===== config.mk =====
export PLATFORM = asap7
export DESIGN_NAME = microcode_sequencer_flat
export DESIGN_NICKNAME = d
export VERILOG_FILES = /design/src/rtl/ucode_pkg.sv /design/src/rtl/microcode_sequencer_if.sv /design/src/rtl/microcode_sequencer.sv /design/src/flat_wrapper.sv
export SDC_FILE = /design/constraint.sdc
export NUM_CORES = 1
export LEC_CHECK = 0
export BUFFER_PORTS_ARGS = -buffer_cell BUFx2_ASAP7_75t_R
export CELL_PAD_IN_SITES_DETAIL_PLACEMENT = 1
export CELL_PAD_IN_SITES_GLOBAL_PLACEMENT = 1
export CORE_ASPECT_RATIO = 1.4
export CORE_MARGIN = 1
export CORE_UTILIZATION = 20
export CORNER = BC
export CTS_CLUSTER_DIAMETER = 50
export DETAILED_ROUTE_END_ITERATION = 12
export PLACE_DENSITY = 0.87
export SYNTH_ARGS = -nofsm -noshare
export SYNTH_HDL_FRONTEND = slang
export SYNTH_SLANG_ARGS = --single-unit

===== constraint.sdc =====
# times in ps, capacitances in fF
create_clock -name clk -period 160 [get_ports clk]
set_input_delay 8 -clock clk [delete_from_list [all_inputs] [get_ports clk]]
set_output_delay 8 -clock clk [all_outputs]
set_load 10 [all_outputs]

===== src/rtl/ucode_pkg.sv =====
// Shared constants for the microcode sequencer: default control-word field
// positions, the idle word and the extension page names.
package ucode_pkg;

    localparam int unsigned DEF_RST_BIT  = 24;
    localparam int unsigned DEF_EXT_BIT  = 25;
    localparam int unsigned DEF_PAGE_LSB = 30;

    localparam logic [31:0] DEF_IDLE_WORD = 32'hFFFF_FFFF;

    // Extension pages; page 0 is the base opcode map.
    typedef enum logic [1:0] {
        PAGE_BASE = 2'd0,
        PAGE_EXT1 = 2'd1,
        PAGE_EXT2 = 2'd2,
        PAGE_EXT3 = 2'd3
    } page_e;

endpackage


===== src/rtl/microcode_sequencer_if.sv =====
// Microcode ROM bus: the sequencer drives the address, the ROM returns data
// combinationally.
interface microcode_sequencer_if #(
    parameter int unsigned ADDR_W = 17,
    parameter int unsigned CW_W   = 32
);
    logic [ADDR_W-1:0] rom_addr;
    logic [CW_W-1:0]   rom_data;

    modport master (output rom_addr, input  rom_data);
    modport slave  (input  rom_addr, output rom_data);
endinterface


===== src/rtl/microcode_sequencer.sv =====
// Microcode sequencer: micro-step counter, extension page register and
// ROM address / control word formation.
module microcode_sequencer
    import ucode_pkg::*;
#(
    parameter int unsigned OP_W     = 8,
    parameter int unsigned FLAG_W   = 4,
    parameter int unsigned STEP_W   = 3,
    parameter int unsigned PAGE_W   = 2,
    parameter int unsigned CW_W     = 32,
    parameter int unsigned RST_BIT  = DEF_RST_BIT,
    parameter int unsigned EXT_BIT  = DEF_EXT_BIT,
    parameter int unsigned PAGE_LSB = DEF_PAGE_LSB,
    parameter logic [CW_W-1:0] IDLE_WORD = CW_W'(DEF_IDLE_WORD)
) (
    input  logic                clk,
    input  logic                rstn,
    input  logic [OP_W-1:0]     opcode,
    input  logic [FLAG_W-1:0]   flags,
    input  logic                hold,
    input  logic                abort_n,
    input  logic                ctrlen,
    microcode_sequencer_if.master rom,
    output logic [CW_W-1:0]     control_word,
    output logic [STEP_W-1:0]   step,
    output logic [PAGE_W-1:0]   page,
    output logic                instr_done,
    output logic                overrun
);

    localparam logic [STEP_W-1:0] STEP_LAST = '1;

    logic [STEP_W-1:0] step_d;
    logic [PAGE_W-1:0] page_d;
    logic              overrun_d;
    logic              instr_done_d;
    logic              end_n;
    logic              ext_n;
    logic [PAGE_W-1:0] page_field;

    // Sequencing bits come straight from the ROM, regardless of ctrlen.
    assign end_n      = rom.rom_data[RST_BIT];
    assign ext_n      = rom.rom_data[EXT_BIT];
    assign page_field = rom.rom_data[PAGE_LSB +: PAGE_W];

    // Mealy address and output paths.
    assign rom.rom_addr  = {page, opcode, step, flags};
    assign control_word  = ctrlen ? IDLE_WORD : rom.rom_data;

    // Next-state selection in priority order: abort, hold, end, advance.
    always_comb begin
        step_d       = step;
        page_d       = page;
        overrun_d    = overrun;
        instr_done_d = 1'b0;
        if (!abort_n) begin
            step_d       = '0;
            page_d       = PAGE_W'(PAGE_BASE);
            instr_done_d = 1'b1;
        end else if (hold) begin
            step_d = step;
        end else if (!end_n) begin
            step_d       = '0;
            page_d       = PAGE_W'(PAGE_BASE);
            instr_done_d = 1'b1;
        end else if (step == STEP_LAST) begin
            // Ran off the end without an end-of-instruction word.
            step_d    = '0;
            page_d    = PAGE_W'(PAGE_BASE);
            overrun_d = 1'b1;
        end else begin
            step_d = step + STEP_W'(1);
            if (!ext_n) begin
                page_d = page_field;
            end
        end
    end

    // State registers.
    always_ff @(posedge clk or negedge rstn) begin
        if (!rstn) begin
            step       <= '0;
            page       <= PAGE_W'(PAGE_BASE);
            overrun    <= 1'b0;
            instr_done <= 1'b0;
        end else begin
            step       <= step_d;
            page       <= page_d;
            overrun    <= overrun_d;
            instr_done <= instr_done_d;
        end
    end

endmodule


===== src/flat_wrapper.sv =====
// flat-port wrapper written by rule: the top's interface ports become plain ports
module microcode_sequencer_flat import ucode_pkg::*;
#(
    parameter int unsigned OP_W     = 8,
    parameter int unsigned FLAG_W   = 4,
    parameter int unsigned STEP_W   = 3,
    parameter int unsigned PAGE_W   = 2,
    parameter int unsigned CW_W     = 32,
    parameter int unsigned RST_BIT  = DEF_RST_BIT,
    parameter int unsigned EXT_BIT  = DEF_EXT_BIT,
    parameter int unsigned PAGE_LSB = DEF_PAGE_LSB,
    parameter logic [CW_W-1:0] IDLE_WORD = CW_W'(DEF_IDLE_WORD)
)
  (clk, rstn, opcode, flags, hold, abort_n, ctrlen, control_word, step, page, instr_done, overrun, rom_rom_addr, rom_rom_data);
  microcode_sequencer_if #(.CW_W(CW_W)) rom_i ();
  input  logic clk;
  input  logic rstn;
  input  logic [OP_W-1:0] opcode;
  input  logic [FLAG_W-1:0] flags;
  input  logic hold;
  input  logic abort_n;
  input  logic ctrlen;
  output logic [CW_W-1:0] control_word;
  output logic [STEP_W-1:0] step;
  output logic [PAGE_W-1:0] page;
  output logic instr_done;
  output logic overrun;
  output wire logic [$bits(rom_i.rom_addr)-1:0] rom_rom_addr;
  input wire logic [$bits(rom_i.rom_data)-1:0] rom_rom_data;
  assign rom_rom_addr = rom_i.rom_addr;
  assign rom_i.rom_data = rom_rom_data;
  microcode_sequencer #(.OP_W(OP_W), .FLAG_W(FLAG_W), .STEP_W(STEP_W), .PAGE_W(PAGE_W), .CW_W(CW_W), .RST_BIT(RST_BIT), .EXT_BIT(EXT_BIT), .PAGE_LSB(PAGE_LSB), .IDLE_WORD(IDLE_WORD)) u_core (.clk(clk), .rstn(rstn), .opcode(opcode), .flags(flags), .hold(hold), .abort_n(abort_n), .ctrlen(ctrlen), .rom(rom_i), .control_word(control_word), .step(step), .page(page), .instr_done(instr_done), .overrun(overrun));
endmodule

==> results of run 1 <==
[worst min-delay path, stage by stage]
cell	delay (ps)
BUFx2	14
OR4x2	15
NAND2x2	5
[kinds of logic (layout without fill, tap and decap cells)]
logic type	count (synthesis)	after routing	share of synthesized area, %
AO/OA/AOI/OAI	9	9	11.6
AND/OR/NAND/NOR	43	43	40.4
buffers and inverters	31	101	20.3
other	1	7	0.450
flip-flops	7	7	27.3
[power by group through the flow]
stage | combinational [mW] | clock, mW | sequential, mW
2_1_floorplan | 0.130 | 0 | 0.0479
3_3_place_gp | 0.147 | 0 | 0.0479
3_5_place_dp | 0.147 | 0 | 0.0480
4_1_cts | 0.151 | 0.0588 | 0.0470
5_1_grt | 0.154 | 0.0621 | 0.0471
6_report | 0.149 | 0.0582 | 0.0470
[final timing paths]
path                                      to  slack [ps]  cells after the start
max                           u_core.overrun          21                      3
min                           u_core.overrun           3                      3
max reg2reg                   u_core.overrun          21                      3
min reg2reg                   u_core.overrun          40                      1
max in group asynchronous     u_core.step[0]         137                      4
min in group asynchronous  u_core.instr_done          10                      4
[per-stage QoR]
stage | area, sq um | instances | hold WS (ps)
after floorplan | 9.97 | 97 | -8.90
after global placement | 16.1 | 217 | 13.3
after detailed placement | 16.1 | 217 | 13.3
after CTS | 16.8 | 227 | 2.16
after global routing | 16.8 | 227 | 2.01
final | 16.8 | 227 | 3.18
[layout by cell type (no fill, tap or decap), drive strengths merged]
cell type   n
BUF        90
OR2        32
INV        11
DFFASRHQN   7
TIEHI       7
AND2        4
AO21        2
AO22        2
OA21        2
AND4        2
OR3         1
OR4         1
NAND2       1
AND5        1
OA211       1
OA31        1
AO32        1
AND3        1
[sequential cells by signal, indices dropped and copies added, names as in the netlist]
signal	flops
u_core.step	3
u_core.page	2
u_core.instr_done	1
u_core.overrun	1
[Yosys cell counts, types with 2 or more instances]
cell         count
OA21x2           2
INVx1            9
AO22x2           2
OR2x2           32
AO21x1           2
BUFx2           20
AND2x2           4
INVx2            2
DFFASRHQNx1      7
[final cells by class]
cell class / count / area (sq um)
clock buffers: 4 / 0.292
fillers: 331 / 30.4
inverters: 11 / 0.510
multi-input cells: 52 / 5.04
flip-flops and latches: 7 / 2.65
well taps: 60 / 1.75
tie cells: 7 / 0.306
repair buffers: 86 / 6.27
[metal layers]
| layer | global-route usage, % | part of all wire, % | vias up | wire [um] |
|---|---|---|---|---|
| M3 | 9.38 | 39 | 100 | 131 |
| M5 | 2.00 | 6.9 | 4 | 23 |
| M4 | 6.30 | 23 | 42 | 78 |
| M2 | 7.63 | 30 | 489 | 99 |
| M1 | - | - | 411 | - |
| M6 | 0.172 | 0 | 0 | 0 |
| M7 | 0 | 0 | - | 0 |
==> run_results.csv, run 1 <==
group,metric,value,unit
setup_path,arrival,154,ps
yosys,synth_ff_type,"DFFASRHQNx1",
pwr,clkPwrFrac,22.9,%
yosys,async_flop_share,100,%
cts,cts_resized,0,
run,maxCapViolations,0,
yosys,synth_seq_area_share,27.3,%
cts,path_clk_slew,11,ps
cts,clk_latency,28,ps
cts,cts-buffers-inserted,3,
detailed_routing,wl_per_cell,1.47,um
cts,tritoncts,"built",
place,post-place-ws,22.6,ps
sta,final_max_slew_viol_count,0,
cts,post-cts-setup-buffers,0,
sta,layout_setup_ws,20.9,ps
die,start_util,20.6,%
setup_path,crit_family,"simple AND/OR/NAND/NOR gates",
setup_path,path_buf_inv,0,
setup_path,reg2reg_from,"u_core.step[0]",
pwr,p_switching,0.123,mW
setup_path,path_max_fanout,5,
yosys,synth_area_leader_cell,"OR2x2",
finish,diodes,0,
cts,hold_buffers,6,
sta,hold_viol_final,0,
pwr,p_leak,11.0,nW
yosys,synth_top_area_share,28.8,%
sta,rsz0062_at_grt,"false",
finish,syn2layout_area_growth,73.3,%
detailed_routing,dr.pass1.iters,3,
detailed_routing,drt-initial-drc-count,2,
finish,drive_gt1_share,82.0,%
sta,setup_viol,0,
cts,clockBufferDepth,2,
place,portBuffers,80,
cts,clock_sinks,7,
place,dp_hpwl,301,um
sta,max_freq,7190,MHz
finish,nNetsFinal,217,
cts,ctsHtreeMaxLevel,1,
detailed_routing,routed_wl,334,um
yosys,syn_area,9.71,sq um
yosys,synth_warnings,1,
die,dieArea,80.8,sq um
yosys,synthTopCellsByArea,"OR2x2, DFFASRHQNx1, BUFx2",
pwr,power.share.combinational,58.7,%
cts,cts_root_buf,"BUFx2",
sta,layout_worst_path_cycle_share,87.0,%
pwr,p_total,0.255,mW
setup_path,crit_path_end_kind,"flip-flop",
die,coreArea,47.2,sq um
setup_path,required,175,ps
yosys,ys_types,20,
yosys,ys_seq_elements,7,
worst_hold_path,worstHoldStart,"hold",
pwr,power.internal,0.132,mW
place,gp_congestion,0.568,
setup_path,startpoint_type,"flip-flop",
grt,grt_pass1_wl,514,um
grt,grt_overflow_total,0,
detailed_routing,ant_nets,0,
sta,relSlewSlack,78.0,%
sta,skew,1.30,ps
grt,grt_pass1_vias,1098,
die,die-height,10.2,um
setup_path,worstSetupPathType,"flip-flop to flip-flop",
yosys,synth.avg_cell_area,0.107,sq um
die,pin_count,105,
die,row_count,30,
sta,setup_tns,0,ps
detailed_routing,viasPerCell,4.61,
grt,grt_usage,5.09,%
pwr,netSwitchingFraction,48.3,%
pwr,vdd_ir_drop_max,0.00504,V
die,die_x,7.89,um
worst_hold_path,hp-class,"input port to flip-flop",
finish,finish.utilization,35.6,%
outcome,status,"completed",
pwr,power_density,15100,mW/mm^2
setup_path,crit_start,"u_core.step[0]",
setup_path,slowest_delay,53,ps
grt,grt_max_degree,33,
detailed_routing,route.detailed.drc,0,
sta,finalCriticalPeriod,139,ps
detailed_routing,vias,1046,
yosys,syn_inst,91,
setup_path,crit_slowest_cell,"DFFASRHQNx1",
pwr,p_seq_share,18.5,%
sta,worstMarginPinSlew,70.3,ps
setup_path,crit_chain,"OR3x1, OR4x2, NAND2x2",
Power figures use the tool's default switching activity.
==> inputs of run 2 (changes only) <==
--- a/config.mk
+++ b/config.mk
@@ -5,16 +5,16 @@
 export SDC_FILE = /design/constraint.sdc
 export NUM_CORES = 1
 export LEC_CHECK = 0
-export BUFFER_PORTS_ARGS = -buffer_cell BUFx2_ASAP7_75t_R
 export CELL_PAD_IN_SITES_DETAIL_PLACEMENT = 1
 export CELL_PAD_IN_SITES_GLOBAL_PLACEMENT = 1
 export CORE_ASPECT_RATIO = 1.4
 export CORE_MARGIN = 1
-export CORE_UTILIZATION = 20
+export CORE_UTILIZATION = 25
 export CORNER = BC
 export CTS_CLUSTER_DIAMETER = 50
 export DETAILED_ROUTE_END_ITERATION = 12
-export PLACE_DENSITY = 0.87
+export DONT_BUFFER_PORTS = 1
+export PLACE_DENSITY = 0.64
 export SYNTH_ARGS = -nofsm -noshare
 export SYNTH_HDL_FRONTEND = slang
 export SYNTH_SLANG_ARGS = --single-unit
==> run 2 against run 1 <==
Effect of this change:
- register-to-register slack got worse by 6 ps
- first-iteration DRC count decreased by 50%
- critical path depth increased by 1
- total power is 1.3% lower
- combinational power decreased by 26%
- non-clock buffer count decreased by 67
- global-route usage is essentially flat
- largest cell class is now multi-input gates
- sequential share of layout area up 6.3 points
- critical path type unchanged
==> run_results.csv, run 2 (synthesized netlist as in run 1, its figures left out) <==
group,metric,value,unit
cts,hold_buffers,14,
finish,largest_reg_flops,3,
sta,rsz0062_at_grt,"false",
detailed_routing,ant_nets,0,
setup_path,slowest_delay,54,ps
place,portBuffers,0,
die,die_x,7.27,um
grt,grt_usage,5.12,%
cts,cts_root_buf,"BUFx2",
detailed_routing,routed_wl,283,um
cts,post-cts-setup-buffers,0,
setup_path,required,186,ps
cts,tritoncts,"built",
setup_path,crit_chain,"OR3x1, AO32x1, AO22x2, BUFx2",
detailed_routing,route.detailed.drc,0,
worst_hold_path,hp-class,"input port to flip-flop",
place,gp_congestion,0.520,
setup_path,crit_slowest_cell,"DFFASRHQNx1",
sta,layout_worst_path_cycle_share,90.9,%
die,pin_count,105,
cts,cts_resized,0,
setup_path,startpoint_type,"flip-flop",
finish,mostFrequentLayoutCells,"OR2x2, BUFx2, INVx1",
cts,path_clk_slew,13,ps
cts,clockBufferDepth,2,
finish,syn2layout_area_growth,23.6,%
grt,grt_pass1_wl,425,um
sta,setup_viol,0,
setup_path,path_buf_inv,1,
sta,final_max_slew_viol_count,0,
sta,max_freq,6870,MHz
cts,cts-buffers-inserted,3,
setup_path,reg2reg_from,"u_core.step[0]",
cts,clock_sinks,7,
grt,grt_overflow_total,0,
pwr,p_leak,7.66,nW
sta,finalCriticalPeriod,146,ps
place,dpl_cell_area,10.5,sq um
place,dpl.cell_count,136,
finish,diodes,0,
detailed_routing,wl_per_cell,1.84,um
finish,instances_no_fill,154,
sta,worstMarginPinSlew,66.8,ps
finish,reg_top3,"u_core.step (3), u_core.page (2)",
die,coreArea,38.2,sq um
die,row_count,27,
die,start_util,25.4,%
sta,relSlewSlack,79.1,%
pwr,p_total,0.251,mW
worst_hold_path,worstHoldStart,"abort_n",
setup_path,crit_start,"u_core.step[0]",
finish,final_common_cell,"OR2x2",
detailed_routing,wl_m3,121,um
setup_path,path_max_fanout,5,
place,dp_hpwl,242,um
finish,drive_gt1_share,70.0,%
detailed_routing,drt-m2-wl,75,um
grt,grt_pass1_vias,934,
setup_path,worstSetupPathType,"flip-flop to flip-flop",
setup_path,arrival,172,ps
sta,hold_viol_final,0,
sta,setup_tns,0,ps
detailed_routing,vias,802,
detailed_routing,drt-initial-drc-count,1,
detailed_routing,dr.pass1.iters,2,
detailed_routing,wl_m4,56,um
finish,nNetsFinal,150,
finish,fin_area,12.0,sq um
pwr,vdd_ir_drop_max,0.00927,V
setup_path,crit_family,"flip-flops",
cts,clk_latency,28,ps
setup_path,crit_path_end_kind,"flip-flop",
pwr,power_density,20900,mW/mm^2
detailed_routing,viasPerCell,5.21,
grt,grt_max_degree,33,
die,die-height,9.37,um
finish,largest-register,"u_core.step",
die,dieArea,68.1,sq um
outcome,status,"completed",
finish,finish.utilization,31.4,%
run,maxCapViolations,0,
sta,skew,2.23,ps
finish,fillers,244,
cts,ctsHtreeMaxLevel,1,
==> run 2: final timing paths <==
kind / end / slack (ps) / depth (start not counted)
max reg2reg: u_core.page[1] / 14 / 4
min in group asynchronous: u_core.step[0] / 8 / 4
max: u_core.page[1] / 14 / 4
max in group asynchronous: u_core.instr_done / 138 / 4
min reg2reg: u_core.overrun / 40 / 1
min: u_core.step[2] / 1 / 2
==> run 2: power by group <==
group	internal (mW)	switching (mW)	leakage [nW]	total [mW]
Combinational	0.0271	0.0828	6.54	0.110
Clock	0.0667	0.0276	0.359	0.0943
Sequential	0.0456	0.00146	0.761	0.0470
==> run 2: cell type report <==
type                            count  area [sq um]  area share (%)
Multi-Input combinational cell     52          5.04            42.0
Sequential cell                     7          2.65            22.1
Tap cell                           54          1.57            13.1
Timing Repair Buffer               19          1.46            12.2
Inverter                           11         0.510            4.25
Clock buffer                        4         0.452            3.77
Tie cell                            7         0.306            2.55
==> run 2: metrics by stage <==
step / hold slack (ps) / setup WS [ps]
after floorplan: -8.90 / 14.6
after global placement: -8.76 / 24.1
after detailed placement: -8.73 / 20.8
after CTS: 0.767 / 15.9
after global routing: 0.421 / 11.5
final: 1.42 / 14.5
==> run 2: worst reg2reg max path: cells and delay by family, from the launching register on <==
kind	cells	stage delay, ps
AOI/OAI and AO/OA	2	45
buffers and inverters	1	13
DFF	1	54
and+or+nand+nor	1	31
==> run 2: metal layers <==
metal / global-route usage, % / part of all wire [%] / vias to the layer above
M7: 0 / 0 / -
M1: - / - / 277
M4: 5.70 / 20 / 58
M2: 6.77 / 27 / 369
M5: 2.87 / 10 / 4
M6: 0.204 / 0 / 0
M3: 9.95 / 43 / 94
==> inputs of run 3 (changes only) <==
==> constraint.sdc (replaced) <==
# times in ps, capacitances in fF
create_clock -name clk -period 190 [get_ports clk]
set_input_delay 9.5 -clock clk [delete_from_list [all_inputs] [get_ports clk]]
set_output_delay 9.5 -clock clk [all_outputs]
set_load 10 [all_outputs]
==> run 3 against run 2 <==
Effect of this change:
- final cell count did not move
- clock power shrank 16%
- largest cell class unchanged
- via count increased by 0.25%
- non-clock buffer count is the same
- hold slack gained 0.72 ps
- cell area is the same
- sequential cell count stayed put
- critical path depth did not move
- worst setup slack improved by 30 ps
- combinational power down 16%
- core utilization unchanged
==> run_results.csv, run 3 (synthesized netlist as in run 1, its figures left out) <==
group,metric,value,unit
pwr,power_density,17600,mW/mm^2
die,die_x,7.27,um
detailed_routing,drt-initial-drc-count,1,
finish,largest-register,"u_core.step",
detailed_routing,route.detailed.drc,0,
sta,layout_worst_path_cycle_share,76.6,%
setup_path,worstSetupPathType,"flip-flop to flip-flop",
sta,max_freq,6870,MHz
sta,relSlewSlack,79.1,%
grt,grt_max_degree,33,
detailed_routing,wl_per_cell,1.84,um
run,maxCapViolations,0,
setup_path,arrival,172,ps
sta,setup_viol,0,
pwr,p_leak,7.66,nW
pwr,vdd_ir_drop_max,0.00781,V
place,dp_hpwl,242,um
finish,diodes,0,
detailed_routing,ant_nets,0,
finish,largest_reg_flops,3,
setup_path,path_max_fanout,5,
cts,clockBufferDepth,2,
grt,grt_usage,5.13,%
sta,worstMarginPinSlew,66.8,ps
detailed_routing,viasPerCell,5.22,
die,row_count,27,
die,start_util,25.4,%
finish,mostFrequentLayoutCells,"OR2x2, BUFx2, INVx1",
finish,drive_gt1_share,70.0,%
die,pin_count,105,
sta,hold_viol_final,0,
finish,final_common_cell,"OR2x2",
setup_path,required,216,ps
setup_path,crit_path_end_kind,"flip-flop",
sta,whs,2.13,ps
sta,rsz0062_at_grt,"false",
cts,cts_root_buf,"BUFx2",
finish,reg_top3,"u_core.step (3), u_core.page (2)",
finish,syn2layout_area_growth,23.6,%
place,dpl.cell_count,136,
sta,final_max_slew_viol_count,0,
cts,post-cts-setup-buffers,0,
cts,path_clk_slew,13,ps
worst_hold_path,hp-class,"input port to flip-flop",
cts,cts_resized,0,
outcome,status,"completed",
finish,nNetsFinal,150,
detailed_routing,routed_wl,283,um
place,portBuffers,0,
cts,tritoncts,"built",
cts,ctsHtreeMaxLevel,1,
setup_path,startpoint_type,"flip-flop",
sta,finalCriticalPeriod,146,ps
finish,finish.utilization,31.4,%
sta,setup_tns,0,ps
grt,grt_pass1_wl,426,um
sta,skew,2.22,ps
grt,grt_pass1_vias,935,
detailed_routing,vias,804,
pwr,p_total,0.212,mW
die,coreArea,38.2,sq um
finish,instances_no_fill,154,
detailed_routing,dr.pass1.iters,2,
finish,fillers,244,
cts,clk_latency,28,ps
grt,grt_overflow_total,0,
place,gp_congestion,0.520,
die,die-height,9.37,um
die,dieArea,68.1,sq um
cts,clock_sinks,7,
cts,cts-buffers-inserted,3,
## run 3: cell counts in the layout (fill, tap and decap cells not counted)
Identical to the previous run, type by type.
## run 3: repair_timing
item                                    CTS  global route
hold buffers                             14             0
endpoints found under the setup margin    0             0
endpoints found under the hold margin    14             0
## run 3: path summary, 6_finish.rpt
check | end | cells past startpoint | slack [ps] | start
worst max-delay path | u_core.page[1] | 4 | 44 | u_core.step[0]
worst min-delay path | u_core.step[2] | 2 | 2 | rom_rom_data[24]
worst max register to register | u_core.page[1] | 4 | 44 | u_core.step[0]
worst min register to register | u_core.overrun | 1 | 40 | u_core.overrun
max in group asynchronous | u_core.instr_done | 4 | 166 | rstn
min in group asynchronous | u_core.step[0] | 4 | 10 | rstn
## run 3: cell type report
cell class              count  area [sq um]  area share [%]
flip-flops and latches      7          2.65            22.1
repair buffers             19          1.46            12.2
well taps                  54          1.57            13.1
tie cells                   7         0.306            2.55
inverters                  11         0.510            4.25
clock buffers               4         0.452            3.77
multi-input cells          52          5.04            42.0
## run 3: per-layer routing
layer	wire, um	up-vias	global-route usage (%)
M7	0	-	0
M6	0	0	0.204
M2	75	367	6.83
M5	29	4	2.87
M1	-	277	-
M4	56	58	5.70
M3	122	98	9.95
## run 3: critical path, stage by stage, from the launching register on
cell	delay [ps]
DFFASRHQNx1	55
OR3x1	31
AO32x1	25
AO22x2	20
BUFx2	13
## run 3: per-stage QoR
stage / instance area, sq um / setup WS, ps
6_report: 12.0 / 44.4
4_1_cts: 12.0 / 45.9
3_3_place_gp: 10.5 / 54.1
5_1_grt: 12.0 / 41.5
2_1_floorplan: 9.97 / 44.6
3_5_place_dp: 10.5 / 50.8
## run 3: power breakdown
part           leakage, nW  internal [mW]  switching, mW  total, mW
registers            0.761         0.0384        0.00123     0.0396
clock network        0.359         0.0562         0.0232     0.0794
logic                 6.54         0.0228         0.0696     0.0925
